===== src/rtl/apb_pkg.sv =====
// Shared types and defaults for the APB master: FSM state encoding and the
// queued command format.
package apb_pkg;

    localparam int APB_A_WIDTH = 8;
    localparam int APB_D_WIDTH = 8;
    localparam int APB_TIMEOUT = 16;

    typedef enum logic [1:0] {
        IDLE,
        SETUP,
        ACCESS
    } apb_state_e;

    typedef struct packed {
        logic                   write;
        logic [APB_A_WIDTH-1:0] addr;
        logic [APB_D_WIDTH-1:0] wdata;
    } apb_cmd_t;

endpackage


===== src/rtl/apb_master_if.sv =====
// APB bus signals shared between one master and one slave.
interface apb_master_if
    import apb_pkg::*;
#(
    parameter int A_WIDTH = APB_A_WIDTH,
    parameter int D_WIDTH = APB_D_WIDTH
);

    logic               p_sel;
    logic               p_enable;
    logic               p_write;
    logic [A_WIDTH-1:0] p_addr;
    logic [D_WIDTH-1:0] wr_data;
    logic [D_WIDTH-1:0] rd_data;
    logic               p_ready;

    modport master (
        output p_sel, p_enable, p_write, p_addr, wr_data,
        input  rd_data, p_ready
    );

    modport slave (
        input  p_sel, p_enable, p_write, p_addr, wr_data,
        output rd_data, p_ready
    );

endinterface


===== src/rtl/apb_cmd_fifo.sv =====
// Synchronous command FIFO; pointers carry one extra wrap bit so full and
// empty are distinguishable without a separate occupancy counter.
module apb_cmd_fifo
    import apb_pkg::*;
#(
    parameter int DEPTH = 4
) (
    input  logic     p_clk,
    input  logic     p_rstn,
    input  logic     push,
    input  apb_cmd_t din,
    input  logic     pop,
    output logic     full,
    output logic     empty,
    output apb_cmd_t dout
);

    localparam int IW = $clog2(DEPTH);

    logic [IW:0] r_wptr;
    logic [IW:0] r_rptr;
    apb_cmd_t    r_mem [DEPTH];

    logic w_wr;
    logic w_rd;

    assign w_wr  = push && !full;
    assign w_rd  = pop && !empty;
    assign empty = (r_wptr == r_rptr);
    assign full  = (r_wptr[IW] != r_rptr[IW]) && (r_wptr[IW-1:0] == r_rptr[IW-1:0]);
    assign dout  = r_mem[r_rptr[IW-1:0]];

    // NOTE: non-blocking assignments in every clocked block, so all
    // registers update together from values sampled before the edge.
    always_ff @(posedge p_clk or negedge p_rstn) begin
        if (!p_rstn) begin
            r_wptr <= '0;
            r_rptr <= '0;
        end else begin
            if (w_wr) r_wptr <= r_wptr + 1'b1;
            if (w_rd) r_rptr <= r_rptr + 1'b1;
        end
    end

    // NOTE: storage is deliberately not reset; an entry is only read after
    // it has been written, so resetting the pointers is sufficient.
    always_ff @(posedge p_clk) begin
        if (w_wr) r_mem[r_wptr[IW-1:0]] <= din;
    end

endmodule


===== src/rtl/apb_master.sv =====
// Command-stream to APB bridge: queues commands, runs IDLE/SETUP/ACCESS and
// returns one response per command, with a bounded p_ready wait.
module apb_master
    import apb_pkg::*;
#(
    parameter int A_WIDTH   = APB_A_WIDTH,
    parameter int D_WIDTH   = APB_D_WIDTH,
    parameter int CMD_DEPTH = 4,
    parameter int TIMEOUT   = APB_TIMEOUT
) (
    input  logic               p_clk,
    input  logic               p_rstn,

    input  logic               cmd_valid,
    output logic               cmd_ready,
    input  logic               cmd_write,
    input  logic [A_WIDTH-1:0] cmd_addr,
    input  logic [D_WIDTH-1:0] cmd_wdata,

    output logic               rsp_valid,
    output logic [D_WIDTH-1:0] rsp_rdata,
    output logic               rsp_err,
    output logic               busy,

    apb_master_if.master       bus
);

    localparam int CW = $clog2(TIMEOUT + 1);

    apb_state_e         r_state;
    logic [CW-1:0]      r_cnt;
    logic               r_p_sel;
    logic               r_p_enable;
    logic               r_p_write;
    logic [A_WIDTH-1:0] r_p_addr;
    logic [D_WIDTH-1:0] r_wr_data;
    logic               r_rsp_valid;
    logic [D_WIDTH-1:0] r_rsp_rdata;
    logic               r_rsp_err;

    apb_cmd_t w_din;
    apb_cmd_t w_head;
    logic     w_full;
    logic     w_empty;
    logic     w_timeout;
    logic     w_complete;
    logic     w_pop;

    assign w_din = '{write: cmd_write, addr: cmd_addr, wdata: cmd_wdata};

    assign w_timeout  = !bus.p_ready && (r_cnt == CW'(TIMEOUT - 1));
    assign w_complete = (r_state == ACCESS) && (bus.p_ready || w_timeout);
    assign w_pop      = !w_empty && ((r_state == IDLE) || w_complete);

    apb_cmd_fifo #(
        .DEPTH (CMD_DEPTH)
    ) u_fifo (
        .p_clk  (p_clk),
        .p_rstn (p_rstn),
        .push   (cmd_valid && cmd_ready),
        .din    (w_din),
        .pop    (w_pop),
        .full   (w_full),
        .empty  (w_empty),
        .dout   (w_head)
    );

    always_ff @(posedge p_clk or negedge p_rstn) begin
        if (!p_rstn) begin
            r_state     <= IDLE;
            r_cnt       <= '0;
            r_p_sel     <= 1'b0;
            r_p_enable  <= 1'b0;
            r_p_write   <= 1'b0;
            r_p_addr    <= '0;
            r_wr_data   <= '0;
            r_rsp_valid <= 1'b0;
            r_rsp_rdata <= '0;
            r_rsp_err   <= 1'b0;
        end else begin
            r_rsp_valid <= 1'b0;
            case (r_state)
                IDLE: begin
                    if (!w_empty) begin
                        r_p_addr  <= w_head.addr;
                        r_p_write <= w_head.write;
                        r_wr_data <= w_head.write ? w_head.wdata : '0;
                        r_p_sel   <= 1'b1;
                        r_state   <= SETUP;
                    end
                end
                SETUP: begin
                    r_p_enable <= 1'b1;
                    r_cnt      <= '0;
                    r_state    <= ACCESS;
                end
                ACCESS: begin
                    if (w_complete) begin
                        r_rsp_valid <= 1'b1;
                        r_rsp_err   <= !bus.p_ready;
                        r_rsp_rdata <= (bus.p_ready && !r_p_write) ? bus.rd_data : '0;
                        r_p_enable  <= 1'b0;
                        // Chain straight into the next SETUP so p_sel never drops.
                        if (!w_empty) begin
                            r_p_addr  <= w_head.addr;
                            r_p_write <= w_head.write;
                            r_wr_data <= w_head.write ? w_head.wdata : '0;
                            r_state   <= SETUP;
                        end else begin
                            r_p_sel <= 1'b0;
                            r_state <= IDLE;
                        end
                    end else begin
                        r_cnt <= r_cnt + CW'(1);
                    end
                end
                default: begin
                    r_p_sel    <= 1'b0;
                    r_p_enable <= 1'b0;
                    r_state    <= IDLE;
                end
            endcase
        end
    end

    assign cmd_ready = !w_full;
    assign busy      = (r_state != IDLE) || !w_empty;

    assign rsp_valid = r_rsp_valid;
    assign rsp_rdata = r_rsp_rdata;
    assign rsp_err   = r_rsp_err;

    assign bus.p_sel    = r_p_sel;
    assign bus.p_enable = r_p_enable;
    assign bus.p_write  = r_p_write;
    assign bus.p_addr   = r_p_addr;
    assign bus.wr_data  = r_wr_data;

endmodule

===== src/flat_wrapper.sv =====
// flat-port wrapper written by rule: the top's interface ports become plain ports
module apb_master_flat import apb_pkg::*;
#(
    parameter int A_WIDTH   = APB_A_WIDTH,
    parameter int D_WIDTH   = APB_D_WIDTH,
    parameter int CMD_DEPTH = 4,
    parameter int TIMEOUT   = APB_TIMEOUT
)
  (p_clk, p_rstn, cmd_valid, cmd_ready, cmd_write, cmd_addr, cmd_wdata, rsp_valid, rsp_rdata, rsp_err, busy, bus_p_sel, bus_p_enable, bus_p_write, bus_p_addr, bus_wr_data, bus_rd_data, bus_p_ready);
  apb_master_if #(.A_WIDTH(A_WIDTH), .D_WIDTH(D_WIDTH)) bus_i ();
  input  logic p_clk;
  input  logic p_rstn;
  input  logic cmd_valid;
  output logic cmd_ready;
  input  logic cmd_write;
  input  logic [A_WIDTH-1:0] cmd_addr;
  input  logic [D_WIDTH-1:0] cmd_wdata;
  output logic rsp_valid;
  output logic [D_WIDTH-1:0] rsp_rdata;
  output logic rsp_err;
  output logic busy;
  output wire logic [$bits(bus_i.p_sel)-1:0] bus_p_sel;
  output wire logic [$bits(bus_i.p_enable)-1:0] bus_p_enable;
  output wire logic [$bits(bus_i.p_write)-1:0] bus_p_write;
  output wire logic [$bits(bus_i.p_addr)-1:0] bus_p_addr;
  output wire logic [$bits(bus_i.wr_data)-1:0] bus_wr_data;
  input wire logic [$bits(bus_i.rd_data)-1:0] bus_rd_data;
  input wire logic [$bits(bus_i.p_ready)-1:0] bus_p_ready;
  assign bus_p_sel = bus_i.p_sel;
  assign bus_p_enable = bus_i.p_enable;
  assign bus_p_write = bus_i.p_write;
  assign bus_p_addr = bus_i.p_addr;
  assign bus_wr_data = bus_i.wr_data;
  assign bus_i.rd_data = bus_rd_data;
  assign bus_i.p_ready = bus_p_ready;
  apb_master #(.A_WIDTH(A_WIDTH), .D_WIDTH(D_WIDTH), .CMD_DEPTH(CMD_DEPTH), .TIMEOUT(TIMEOUT)) u_core (.p_clk(p_clk), .p_rstn(p_rstn), .cmd_valid(cmd_valid), .cmd_ready(cmd_ready), .cmd_write(cmd_write), .cmd_addr(cmd_addr), .cmd_wdata(cmd_wdata), .rsp_valid(rsp_valid), .rsp_rdata(rsp_rdata), .rsp_err(rsp_err), .busy(busy), .bus(bus_i));
endmodule

===== config.mk =====
export PLATFORM = asap7
export DESIGN_NAME = apb_master_flat
export DESIGN_NICKNAME = d
export VERILOG_FILES = /design/src/rtl/apb_pkg.sv /design/src/rtl/apb_master_if.sv /design/src/rtl/apb_cmd_fifo.sv /design/src/rtl/apb_master.sv /design/src/flat_wrapper.sv
export SDC_FILE = /design/constraint.sdc
export NUM_CORES = 1
export LEC_CHECK = 0
export ABC_CLOCK_PERIOD_IN_PS = 740
export BUFFER_PORTS_ARGS = -buffer_cell BUFx2_ASAP7_75t_R
export CORE_UTILIZATION = 46
export CORNER = TC
export DETAILED_ROUTE_END_ITERATION = 12
export GPL_ROUTABILITY_DRIVEN = 1
export PLACE_DENSITY = 0.66
export RECOVER_POWER = 25
export REMOVE_ABC_BUFFERS = 1
export SYNTH_ARGS = -nofsm -noshare
export SYNTH_HDL_FRONTEND = slang
export SYNTH_SLANG_ARGS = --single-unit

===== constraint.sdc =====
# times in ps, capacitances in fF
create_clock -name p_clk -period 740 [get_ports p_clk]
set_clock_uncertainty 20 [all_clocks]
set_input_delay 0 -clock p_clk [delete_from_list [all_inputs] [get_ports p_clk]]
set_output_delay 0 -clock p_clk [all_outputs]
set_load 10 [all_outputs]

# Yosys cells after proc, flatten, opt, wreduce, memory -nomap -nowiden
# Memory sizes are Yosys's and may differ from the RTL's.
# Cells that the tools add are included.
classes:
  addsub: 3
  eq_ne: 10
  n_mux: 27
  n_bitwise: 2
  n_reduce_logical: 25
ops:
  columns: ["operator", "count"]
  rows:
  - ["$mux W8", 6]
  - ["$pmux W8 S2", 2]
  - ["$mux W1", 11]
  - ["$pmux W5 S2", 1]
  - ["$reduce_and A2 Y1", 5]
  - ["$logic_and A1 B1 Y1", 8]
  - ["$add A3 B1 Y3 const B", 2]
  - ["$pmux W1 S3", 2]
  - ["$pmux W2 S3", 1]
  - ["$reduce_bool A2 Y1", 3]
  - ["$add A5 B1 Y5 const B", 1]
  - ["$eq A5 B4 Y1 const B", 1]
  - ["$mux W5", 1]
  - ["$logic_not A1 Y1", 4]
  - ["$mux W2", 2]
  - ["$ne A2 B1 Y1 const B", 2]
  - ["$ne A2 B2 Y1 const B", 2]
  - ["$reduce_and A4 Y1", 1]
  - ["$eq A3 B3 Y1", 1]
  - ["$logic_or A1 B1 Y1", 3]
  - ["$eq A2 B1 Y1 const B", 1]
  - ["$eq A2 B2 Y1", 1]
  - ["$eq A2 B2 Y1 const B", 1]
  - ["$logic_not A2 Y1", 1]
  - ["3 further kinds", 4]
word_totals:
  regBits: 42
  mem_bits_rw: 68
  input_bits: 29
  out_inout_bits: 31
  wordCells: 80
  memories: 1
memory_table:
  columns: ["memory", "depth", "width", "read_ports", "rd_ports_with_merged_regs", "wr", "line_no", "text"]
  rows:
  - ["u_core.u_fifo.r_mem", 4, 17, 1, 0, 1, "apb_cmd_fifo.sv:22", "apb_cmd_t r_mem [DEPTH];"]

# Depth between registers and ports, before layout
# Gate-level depths: netlist of the first run.
depth:
  word_depth: 7
  depth_mapped: 8
  mapped_depth_nobuf: 5

# By module
# Synthesis of the first run repeated with hierarchy kept, for this count alone.
hier_totals:
  cells_unflattened: 591
  hier_area_um2: 78.061
modules_own_cells:
  columns: ["module", "instances", "cells_per_inst", "area_each_um2", "seq_area_each_um2"]
  rows:
  - ["apb_cmd_fifo", 1, 412, 51.846, 22.103]
  - ["apb_master", 1, 179, 26.215, 13.647]

# Worst setup path before layout of the first run
# OpenSTA, ideal clock, no wires.
synth_timing:
  path_kind: "flip-flop to flip-flop"
  start: "register u_core.r_cnt[2]"
  end: "register u_core.r_p_write (netlist: u_core.bus.p_write)"
  arrival_time_ps: 254.6
  slack_ps: 445.3
  stages_incl_launch_ff: 8
  path_buffers: 2
  synth_period_minus_slack_ps: 294.7
  cell_sequence: "DFFASRHQNx1 -> OR4x1 -> OA211x2 -> OR2x2 -> BUFx3 -> INVx2 -> BUFx6f -> OA21x2"
synth_between:
  elab_chain_cells: 6
synth_lines:
  columns: ["element", "line_no", "text"]
  rows:
  - ["from (decl)", "apb_master.sv:31", "logic [CW-1:0] r_cnt;"]
  - ["from (signal assigned)", "apb_master.sv:114", "r_cnt <= r_cnt + CW'(1);"]
  - ["$eq A5 B4 Y1", "apb_master.sv:51", "assign w_timeout = !bus.p_ready && (r_cnt == CW'(TIMEOUT - 1));"]
  - ["$logic_and A1 B1 Y1", "apb_master.sv:51", null]
  - ["$logic_or A1 B1 Y1", "apb_master.sv:52", "assign w_complete = (r_state == ACCESS) && (bus.p_ready || w_timeout);"]
  - ["$logic_and A1 B1 Y1", "apb_master.sv:52", null]
  - ["$ne A2 B1 Y1 (no source line)", null, null]
  - ["$reduce_and A2 Y1 (no source line)", null, null]
  - ["to (signal assigned)", "apb_master.sv:86", "r_p_write <= w_head.write;"]
  - ["to (signal assigned)", "apb_master.sv:106", "r_p_write <= w_head.write;"]
  - ["to (decl)", "apb_master.sv:34", "logic r_p_write;"]
# No other way between the ends.
# A chain may end at the register's enable or synchronous reset.

# Worst setup path after layout of the first run
layout_timing:
  start: "register u_core.u_fifo.r_rptr[0]"
  end: "register u_core.u_fifo.r_wptr[2]"
layout_between:
  elab_chain_cells: 5
layout_lines:
  columns: ["element", "line_no", "text"]
  rows:
  - ["from (decl)", "apb_cmd_fifo.sv:21", "logic [IW:0] r_rptr;"]
  - ["from (signal assigned)", "apb_cmd_fifo.sv:41", "if (w_rd) r_rptr <= r_rptr + 1'b1;"]
  - ["$eq A2 B2 Y1 *", "apb_cmd_fifo.sv:30", "assign full = (r_wptr[IW] != r_rptr[IW]) && (r_wptr[IW-1:0] == r_rptr[IW-1:0]);"]
  - ["$logic_and A1 B1 Y1 *", "apb_cmd_fifo.sv:30", null]
  - ["$logic_not A1 Y1 *", "apb_cmd_fifo.sv:27, apb_master.sv:126", null]
  - ["$logic_and A1 B1 Y1", "apb_master.sv:60", ".push (cmd_valid && cmd_ready),"]
  - ["$logic_and A1 B1 Y1 *", "apb_cmd_fifo.sv:27", "assign w_wr = push && !full;"]
  - ["to (signal assigned)", "apb_cmd_fifo.sv:40", "if (w_wr) r_wptr <= r_wptr + 1'b1;"]
  - ["to (decl)", "apb_cmd_fifo.sv:20", "logic [IW:0] r_wptr;"]
# Mark *: on every way between the ends. The rest lies on a longest branch, timed or not.

==> metrics, run 1 <==
run status=finished, final reports clean; sequential share of power=36.1%; postcts setup bufs=0; worst skew pair latency=68 ps; largest net degree at the start of global routing=72; worst reg2reg startpoint=u_core.u_fifo.r_rptr[0]; setup TNS=0 ps; Port Buffers=59; DRC violations left=0; placed inst area=82.11 sq um; CP max FO=40; Initial Util=47.16%; reg-to-reg slack, setup=198 ps; Comb power frac=55.3%; Slew @ Worst Pin=241.0 ps; core area=163.8 sq um; Final ANT Viol Nets=0; Main synth FF type=DFFHQNx1; Fillers=851; CTS tree=built; commonest non-fill, non-tap cell in the layout=BUFx2; Fmax=1845 MHz; Antenna diodes=0; Crit. End Element=flip-flop; GR Util M3=17.67%; row count=47; routability congestion estimate=0.5776; Largest stage delay, worst path=140 ps; Slew Limit Fails=0; crit start category=flip-flop; Data arrival, critical path=572 ps; sequential fraction of the synthesis area=46.28%; via count of the first global-routing pass=5,386; wl on M2=644 um; most frequent cells in the layout=204 x BUFx2, 92 x INVx1, 68 x DFFHQNx1; Max Root-Sink Buffers=2; P per Cell Area=11,050 nW/um^2; Avg Cell Area, Syn=0.1384 sq um; Die X=14.96 um; M4 Use GR=1.800%; hold crit path type=in2reg; Detailed Route Iter0 Violations=168; # H-tree levels=3; dpl cells=715; Tmin final=542.1 ps; area of the die=223.7 sq um; RSZ-0062 raised after global routing=false; FFs w/ async S/R, synth=38.18%; Root Driver=BUFx4; Non-Filler Instances=874; Cell Area, Synth=77.25 sq um; hold endpoint=u_core.u_fifo.r_mem[3][3]; Hold Fails Final Rpt=0; Tcrit/Tclk final=73.26%; GR peak layer=M2; FF+latch count, synth=110; Psw=445.4 uW; Rel. slew slack=24.68%; internal power=594.4 uW; TritonRoute pass-1 iters=4; worst vdd ir=2824 uV; I/O Pins=60; kind of critical path=reg2reg; routed wl M4=117 um; GR Util M2=20.41%; Clock transition at path regs=31 ps; area grow syn2layout=21.84%; global route overflow=0; clock network fraction of design power=8.6%; vias post-DR=5,792; R2R depth=4; worst r2r dst=u_core.u_fifo.r_wptr[2]; Data required, critical path=770 ps; maxcap violations=0; TritonCTS buffer count=9; Worst path slowest cell=DFFASRHQNx1; Distinct cells, synth=37; Tot GR Track Use=8.693%; Design Area, Final=94.11 sq um; Multi-input gate area=33.08 sq um; NumNets Final=804; drt total wl=1568 um; Final setup viols=0; area occupied by registers=35.75 sq um; Mapped Cells=558; Switching Share=42.83%; synth warn=1; Via density=6.627; hold wc startpoint=cmd_wdata[3]; detailed placer's ending HPWL=957.7 um; DR WL M3=769 um; hold depth=7; die height=14.96 um; CTS sink cnt=110; WL/cell=1.794 um; share of cells above drive strength 1=36.28%; Leakage Power=68.34 nW; first-pass GRT wire length=2557 um; crit-path cells=XOR2x1 > OA31x2 > AND3x1 > XNOR2x2
-- timing repair --
item                                    in CTS  in global routing
endpoints found under the setup margin       0                  0
hold buffers                               143                  0
resized for setup                            0                  0
hold endpoints to repair                   126                  0
-- flip-flops by register name (all words and copies together) (netlist names), 2 cells and up --
name / cells
u_core.u_fifo.r_rptr: 3
u_core.bus.p_addr: 8
u_core.r_cnt: 5
u_core.u_fifo.r_mem: 68
u_core.r_state: 2
u_core.rsp_rdata: 8
u_core.u_fifo.r_wptr: 3
u_core.bus.wr_data: 8
-- per-layer routing --
layer  up-vias  part of all wire [%]
M7           -                     0
M5           2                   2.4
M6           0                     0
M4          37                   7.5
M3         334                    49
M1        2268                     -
M2        3151                    41
-- stage by stage --
| step | hold WS, ps | setup WS, ps | power (mW) | util (%) |
|---|---|---|---|---|
| after floorplan | -41.16 | 78.40 | 0.8301 | - |
| after global placement | 9.167 | 213.7 | 0.9063 | 50.14 |
| after detailed placement | 9.808 | 207.9 | 0.9118 | 50.14 |
| after CTS | 1.621 | 202.6 | 1.039 | 57.46 |
| after global routing | 2.103 | 184.8 | 1.076 | 57.46 |
| final | 3.631 | 197.9 | 1.040 | 57.46 |
-- synth_stat cells (2+ instances only) --
cell type / count / area share [%]
NOR2x1: 8 / 0.91
AND4x1: 8 / 1.1
INVx2: 2 / 0.15
OR5x1: 3 / 0.45
NAND2x2: 2 / 0.38
DFFHQNx1: 68 / 26
AND2x2: 3 / 0.34
DFFASRHQNx1: 42 / 21
XOR2x1: 2 / 0.45
XNOR2x2: 7 / 1.5
XOR2x2: 3 / 0.62
OR4x1: 15 / 2.0
INVx1: 92 / 5.2
OR3x1: 3 / 0.34
BUFx6f: 5 / 0.94
OA211x2: 28 / 4.2
AOI22x1: 2 / 0.38
OA21x2: 10 / 1.3
AND3x1: 38 / 4.3
OAI21x1: 4 / 0.60
NAND2x1: 65 / 7.4
BUFx2: 22 / 2.1
AO22x1: 8 / 1.4
BUFx3: 7 / 0.79
OA31x2: 2 / 0.57
AO21x1: 58 / 6.6
BUFx12f: 4 / 1.4
AO32x1: 5 / 0.76
OR2x2: 2 / 0.23
OAI22x1: 33 / 6.2
-- area by class of cell --
cell class	count	area share, %
Clock buffer	13	1.441
Tap cell	94	2.912
Multi-Input combinational cell	313	35.15
Timing Repair Buffer	205	15.93
Clock inverter	3	0.2324
Inverter	94	4.400
Sequential cell	110	37.99
Tie cell	42	1.952
-- worst max-delay path by stage --
stage | from | slack (ps) | endpoint | depth (start not counted)
floorplan | u_core.u_fifo.r_rptr[1] | 78 | u_core.u_fifo.r_wptr[2] | 4
global placement | u_core.u_fifo.r_rptr[0] | 214 | u_core.u_fifo.r_wptr[2] | 4
detailed placement | u_core.u_fifo.r_rptr[0] | 208 | u_core.u_fifo.r_wptr[2] | 4
CTS | u_core.u_fifo.r_rptr[0] | 203 | u_core.u_fifo.r_wptr[2] | 4
global route | u_core.u_fifo.r_rptr[0] | 185 | u_core.u_fifo.r_wptr[2] | 4
finish | u_core.u_fifo.r_rptr[0] | 198 | u_core.u_fifo.r_wptr[2] | 4
-- power by group through the flow --
| stage | Sequential (mW) | Combinational, mW | Clock, mW |
|---|---|---|---|
| 2_1_floorplan | 0.399 | 0.432 | 0 |
| 3_3_place_gp | 0.382 | 0.524 | 0 |
| 3_5_place_dp | 0.384 | 0.528 | 0 |
| 4_1_cts | 0.376 | 0.573 | 0.0904 |
| 5_1_grt | 0.381 | 0.601 | 0.0946 |
| 6_report | 0.375 | 0.575 | 0.0894 |
-- worst max-delay path, delay by kind of cell, from the launching register on --
| kind | cells | cell delay (ps) |
|---|---|---|
| flip-flops | 1 | 140 |
| AND/OR/NAND/NOR | 1 | 138 |
| XOR/XNOR | 2 | 114 |
| AO/OA/AOI/OAI | 1 | 102 |
-- kinds of logic (layout without fill, tap and decap cells) --
group	Yosys count	after routing	synth area share, %
buf+inv	134	315	10.83
simple gates	147	147	17.35
compound gates	154	154	22.95
other cells	1	42	0.05663
flops	110	110	46.28
xor+xnor	12	12	2.529
(Power assumes the default switching activity.)
==> run 2, diff against run 1 <==
--- a/config.mk
+++ b/config.mk
@@ -5,7 +5,7 @@
 export SDC_FILE = /design/constraint.sdc
 export NUM_CORES = 1
 export LEC_CHECK = 0
-export ABC_CLOCK_PERIOD_IN_PS = 740
+export ABC_CLOCK_PERIOD_IN_PS = 570
 export BUFFER_PORTS_ARGS = -buffer_cell BUFx2_ASAP7_75t_R
 export CORE_UTILIZATION = 46
 export CORNER = TC
==> constraint.sdc (replaced) <==
# times in ps, capacitances in fF
create_clock -name p_clk -period 570 [get_ports p_clk]
set_clock_uncertainty 20 [all_clocks]
set_input_delay 0 -clock p_clk [delete_from_list [all_inputs] [get_ports p_clk]]
set_output_delay 0 -clock p_clk [all_outputs]
set_load 10 [all_outputs]
==> run 2 against run 1 <==
- non-clock buffer count grew 6
- total power increased by 32%
- final cell count up 0.69%
- worst setup slack worse by 43 ps
- register-to-register slack worse by 43 ps
- critical path type unchanged
- critical endpoint is now u_core.bus.p_addr[2]
==> metrics, run 2 (synthesized netlist as in run 1, its figures left out) <==
run status=finished, final reports clean; postcts setup bufs=0 (unchanged); Data required, critical path=600 ps (-169 ps); hold crit path type=in2reg; number of flip-flops in the largest register=68 (unchanged); P per Cell Area=14,480 nW/um^2 (+31%); total power=1.377 mW (+32%); final hold slack=2.400 ps (-1.230 ps); Final ANT Viol Nets=0 (unchanged); Leakage Power=69.84 nW (+2.2%); WL/cell=1.815 um (+1.2%); Die X=14.96 um (unchanged); Slew @ Worst Pin=228.4 ps (-12.59 ps); Tmin final=414.6 ps (-127.5 ps); core area=163.8 sq um (unchanged); I/O Pins=60 (unchanged); Port Buffers=59 (unchanged); placed inst area=82.55 sq um (+0.53%); Root Driver=BUFx4; final worst slack=155.4 ps (-42.52 ps); Fillers=885 (+4.0%); Data arrival, critical path=445 ps (-127 ps); sequential share of power=34.9% (-1.2 points); Detailed Route Iter0 Violations=175 (+4.2%); largest net degree at the start of global routing=72 (unchanged); Worst path slowest cell=BUFx3; via count of the first global-routing pass=5,371 (-0.28%); worst skew pair latency=68 ps (about the same); CTS tree=built; Multi-input gate area=33.08 sq um (unchanged); pre-CTS setup slack=152.6 ps (-55.32 ps); Clock transition at path regs=31 ps (about the same); DRC violations left=0 (unchanged); Switching Share=42.19% (-0.65 points); Crit. End Element=flip-flop; internal power=796.2 uW (+34%); Comb power frac=55.0% (-0.3 points); Hold Fails Final Rpt=0 (unchanged); Fmax=2412 MHz (+31%); Max Root-Sink Buffers=2 (unchanged); CTS sink cnt=110 (unchanged); NumNets Final=810 (+0.75%); commonest non-fill, non-tap cell in the layout=BUFx2; most frequent cells in the layout=206 x BUFx2, 92 x INVx1, 68 x DFFHQNx1; CTS resizes=0 (unchanged); Rel. slew slack=28.62% (+3.9 points); detailed placer's ending HPWL=993.4 um (+3.7%); TritonRoute pass-1 iters=4 (unchanged); vias post-DR=5,765 (-0.47%); crit-path cells=BUFx3 > XNOR2x2 > AO31x2 > OR2x2 > INVx2 > OA21x2; first-pass GRT wire length=2588 um (+1.2%); row count=47 (unchanged); Tot GR Track Use=8.858% (+0.16 points); maxcap violations=0 (unchanged); global route overflow=0 (unchanged); TritonCTS buffer count=9 (unchanged); Slew Limit Fails=0 (unchanged); # H-tree levels=3 (unchanged); area grow syn2layout=23.10%; Largest stage delay, worst path=91 ps (-49 ps); CP max FO=71 (+78%); die height=14.96 um (unchanged); worst vdd ir=4498 uV (+59%); Tcrit/Tclk final=72.74% (-0.52 points); Antenna diodes=0 (unchanged); area of the die=223.7 sq um (unchanged); share of cells above drive strength 1=36.77% (+0.49 points); clock network fraction of design power=10.1% (+1.5 points); Psw=581.0 uW (+30%); crit start category=flip-flop; Initial Util=47.16% (unchanged); routability congestion estimate=0.5727 (-0.85%); Via density=6.551 (-1.1%); area occupied by registers=35.75 sq um (unchanged); RSZ-0062 raised after global routing=false; drt total wl=1597 um (+1.8%); Design Area, Final=95.09 sq um (+1.0%); kind of critical path=reg2reg; Final setup viols=0 (unchanged)
run 2: routing by layer:
layer | vias up | GRT usage, % | routed length, um
M1 | 2280 | - | -
M3 | 306 | 18.08 | 781
M7 | - | 0 | 0
M6 | 0 | 0 | 0
M4 | 38 | 1.817 | 134
M5 | 0 | 2.581 | 36
M2 | 3141 | 20.63 | 645
run 2: worst max-delay path, delay by kind of cell, from the launching register on:
kind | cells | cell delay, ps
flops | 1 | 69
simple gates | 1 | 45
xor+xnor | 1 | 62
compound gates | 2 | 69
buf+inv | 2 | 124
run 2: timing repair:
action	in CTS	in global routing
hold buffers	144	0
endpoints found under the hold margin	126	0
setup endpoints to repair	0	0
run 2: layout make-up:
type	instances	area share (%)
well taps	94	2.883
multi-input cells	313	34.79
clock inverters	1	0.09200
repair buffers	211	16.30
tie cells	42	1.932
flip-flops and latches	110	37.60
clock buffers	15	2.055
inverters	94	4.354
run 2: power by group through the flow:
stage / clock network, mW / logic (mW) / registers, mW
after floorplan: 0 / 0.560 / 0.517
after CTS: 0.140 / 0.756 / 0.481
after global routing: 0.146 / 0.792 / 0.487
final: 0.139 / 0.758 / 0.480
after global placement: 0 / 0.690 / 0.490
after detailed placement: 0 / 0.699 / 0.490
run 2: worst paths after layout:
path / endpoint / from / cells after the start / slack (ps)
max: u_core.bus.p_addr[2] / u_core.u_fifo.r_rptr[1] / 6 / 155
min: u_core.u_fifo.r_mem[3][9] / cmd_addr[1] / 7 / 2
max reg2reg: u_core.bus.p_addr[2] / u_core.u_fifo.r_rptr[1] / 6 / 155
min reg2reg: u_core.u_fifo.r_mem[3][9] / u_core.u_fifo.r_mem[3][9] / 1 / 32
max in group asynchronous: u_core.bus.wr_data[2] / p_rstn / 5 / 482
min in group asynchronous: u_core.bus.p_enable / p_rstn / 5 / 6
run 2: metrics by stage:
stage | cells | TNS, ps | utilization (%)
finish | 880 | 0 | 58.06
global route | 880 | 0 | 58.06
CTS | 880 | 0 | 58.06
detailed placement | 720 | 0 | 50.41
global placement | 720 | 0 | 50.41
floorplan | 559 | -1846 | -
==> run 3, diff against run 2 <==
--- a/config.mk
+++ b/config.mk
@@ -5,7 +5,7 @@
 export SDC_FILE = /design/constraint.sdc
 export NUM_CORES = 1
 export LEC_CHECK = 0
-export ABC_CLOCK_PERIOD_IN_PS = 570
+export ABC_CLOCK_PERIOD_IN_PS = 410
 export BUFFER_PORTS_ARGS = -buffer_cell BUFx2_ASAP7_75t_R
 export CORE_UTILIZATION = 46
 export CORNER = TC
==> constraint.sdc (replaced) <==
# times in ps, capacitances in fF
create_clock -name p_clk -period 410 [get_ports p_clk]
set_clock_uncertainty 20 [all_clocks]
set_input_delay 0 -clock p_clk [delete_from_list [all_inputs] [get_ports p_clk]]
set_output_delay 0 -clock p_clk [all_outputs]
set_load 10 [all_outputs]
==> run 3 against run 2 <==
- via count up 0.78%
- sequential power up 39%
- final cell count up 0.91%
- largest cell class unchanged
- critical path type unchanged
- sequential share of layout area down 0.26 points
- the flow now finishes with violations (negative hold slack)
- die area unchanged
- combinational power up 41%
- global-route usage about the same
==> metrics, run 3 (synthesized netlist as in run 1, its figures left out) <==
Hold Fails Final Rpt=3 (+3); CP max FO=13 (-82%); number of flip-flops in the largest register=68 (unchanged); global route overflow=0 (unchanged); Final ANT Viol Nets=0 (unchanged); hold crit path type=in2async; CTS sink cnt=110 (unchanged); largest net degree at the start of global routing=71 (-1.4%); Final Util=58.47% (+0.41 points); WL/cell=1.795 um (-1.1%); most frequent cells in the layout=206 x BUFx2, 92 x INVx1, 68 x DFFHQNx1; wl on M2=619 um (-4.0%); setup TNS=0 ps (unchanged); routability congestion estimate=0.5660 (-1.2%); crit-path cells=XOR2x1 > OA31x2 > AND3x1 > BUFx3 > OAI22x1 > BUFx2; Tot GR Track Use=8.856% (about the same); TritonRoute pass-1 iters=4 (unchanged); Antenna diodes=0 (unchanged); core area=163.8 sq um (unchanged); Crit. End Element=flip-flop; Design Area, Final=95.76 sq um (+0.71%); dpl cells=727 (+0.97%); Non-Filler Instances=888 (+0.91%); R2R depth=6 (unchanged); Detailed Route Iter0 Violations=175 (unchanged); Leakage Power=70.78 nW (+1.3%); reg-to-reg slack, setup=32 ps (-123 ps); worst skew pair latency=68 ps (about the same); DR WL M3=792 um (+1.4%); routed wl M4=149 um (+11%); NumNets Final=818 (+0.99%); Data arrival, critical path=423 ps (-23 ps); worst r2r dst=u_core.u_fifo.r_mem[3][10]; DRC violations left=0 (unchanged); maxcap violations=0 (unchanged); run status=complete, but fails checks; crit start category=flip-flop; commonest non-fill, non-tap cell in the layout=BUFx2; worst vdd ir=6254 uV (+39%); share of cells above drive strength 1=37.41% (+0.64 points); row count=47 (unchanged); Final setup viols=0 (unchanged); pre-CTS setup slack=57.91 ps (-94.68 ps); total power=1.922 mW (+40%); kind of critical path=reg2reg; first-pass GRT wire length=2598 um (+0.39%); Tcrit/Tclk final=92.12% (+19 points); Tmin final=377.7 ps (-36.94 ps); Via density=6.543 (-0.13%); CTS tree=built; Worst path slowest cell=DFFASRHQNx1; area grow syn2layout=23.97%; drt total wl=1594 um (-0.19%); detailed placer's ending HPWL=1004 um (+1.0%); Fmax=2648 MHz (+9.8%); worst reg2reg startpoint=u_core.u_fifo.r_rptr[0]; placed inst area=83.22 sq um (+0.81%); Slew Limit Fails=0 (unchanged); failing checks=negative hold slack; die height=14.96 um (unchanged); vias post-DR=5,810 (+0.78%); P per Cell Area=20,070 nW/um^2 (+39%); Root Driver=BUFx4; area of the die=223.7 sq um (unchanged); CTS resizes=0 (unchanged); Max Root-Sink Buffers=2 (unchanged); Die X=14.96 um (unchanged); I/O Pins=60 (unchanged); Slew @ Worst Pin=203.0 ps (-25.48 ps); Rel. slew slack=36.58% (+8.0 points); Port Buffers=59 (unchanged); final worst slack=32.30 ps (-123.1 ps); via count of the first global-routing pass=5,479 (+2.0%); Initial Util=47.16% (unchanged); TritonCTS buffer count=9 (unchanged); RSZ-0062 raised after global routing=false; Largest stage delay, worst path=91 ps (about the same); final hold slack=-0.4290 ps (-2.829 ps); Clock transition at path regs=30 ps (about the same); Data required, critical path=455 ps (-146 ps); # H-tree levels=3 (unchanged)
## run 3: layer usage
| layer | track usage [%] | up-vias | share of wire, % |
|---|---|---|---|
| M7 | 0 | - | 0 |
| M6 | 0 | 0 | 0 |
| M5 | 2.145 | 2 | 2.1 |
| M2 | 20.24 | 3169 | 39 |
| M1 | - | 2295 | - |
| M4 | 2.569 | 34 | 9.3 |
| M3 | 18.15 | 310 | 50 |
## run 3: worst max-delay path by stage
| stage | endpoint | depth (start not counted) | start |
|---|---|---|---|
| after floorplan | u_core.u_fifo.r_wptr[2] | 4 | u_core.u_fifo.r_rptr[1] |
| after global placement | u_core.u_fifo.r_rptr[0] | 6 | u_core.u_fifo.r_wptr[1] |
| after detailed placement | u_core.u_fifo.r_rptr[0] | 6 | u_core.u_fifo.r_wptr[1] |
| after CTS | u_core.u_fifo.r_mem[3][14] | 6 | u_core.u_fifo.r_rptr[0] |
| after global routing | u_core.u_fifo.r_mem[3][14] | 6 | u_core.u_fifo.r_rptr[0] |
| final | u_core.u_fifo.r_mem[3][10] | 6 | u_core.u_fifo.r_rptr[0] |
## run 3: timing repair
item,CTS,global route
setup buffers,0,0
hold endpoints to repair,127,0
hold buffers,145,0
setup endpoints to repair,0,0
## run 3: power breakdown
group	internal, mW	total, mW	switching (mW)
Clock	0.0854	0.189	0.103
Sequential	0.567	0.665	0.0984
Combinational	0.459	1.07	0.609
## run 3: area by class of cell
class / instances / area (sq um)
tie: 42 / 1.837
fill: 840 / 68.02
clock inverter: 2 / 0.1458
inverter: 94 / 4.141
multi-input combinational: 313 / 33.08
clock buffer: 14 / 1.823
timing repair buffer: 219 / 16.24
sequential: 110 / 35.75
tap: 94 / 2.741
## run 3: critical path: cells and delay by family (launching register included)
family / cells / cell delay [ps]
xor gates and xnor gates: 1 / 47
DFF: 1 / 91
AOI/OAI and AO/OA: 2 / 78
buffers and inverters: 2 / 70
and+or+nand+nor: 1 / 62
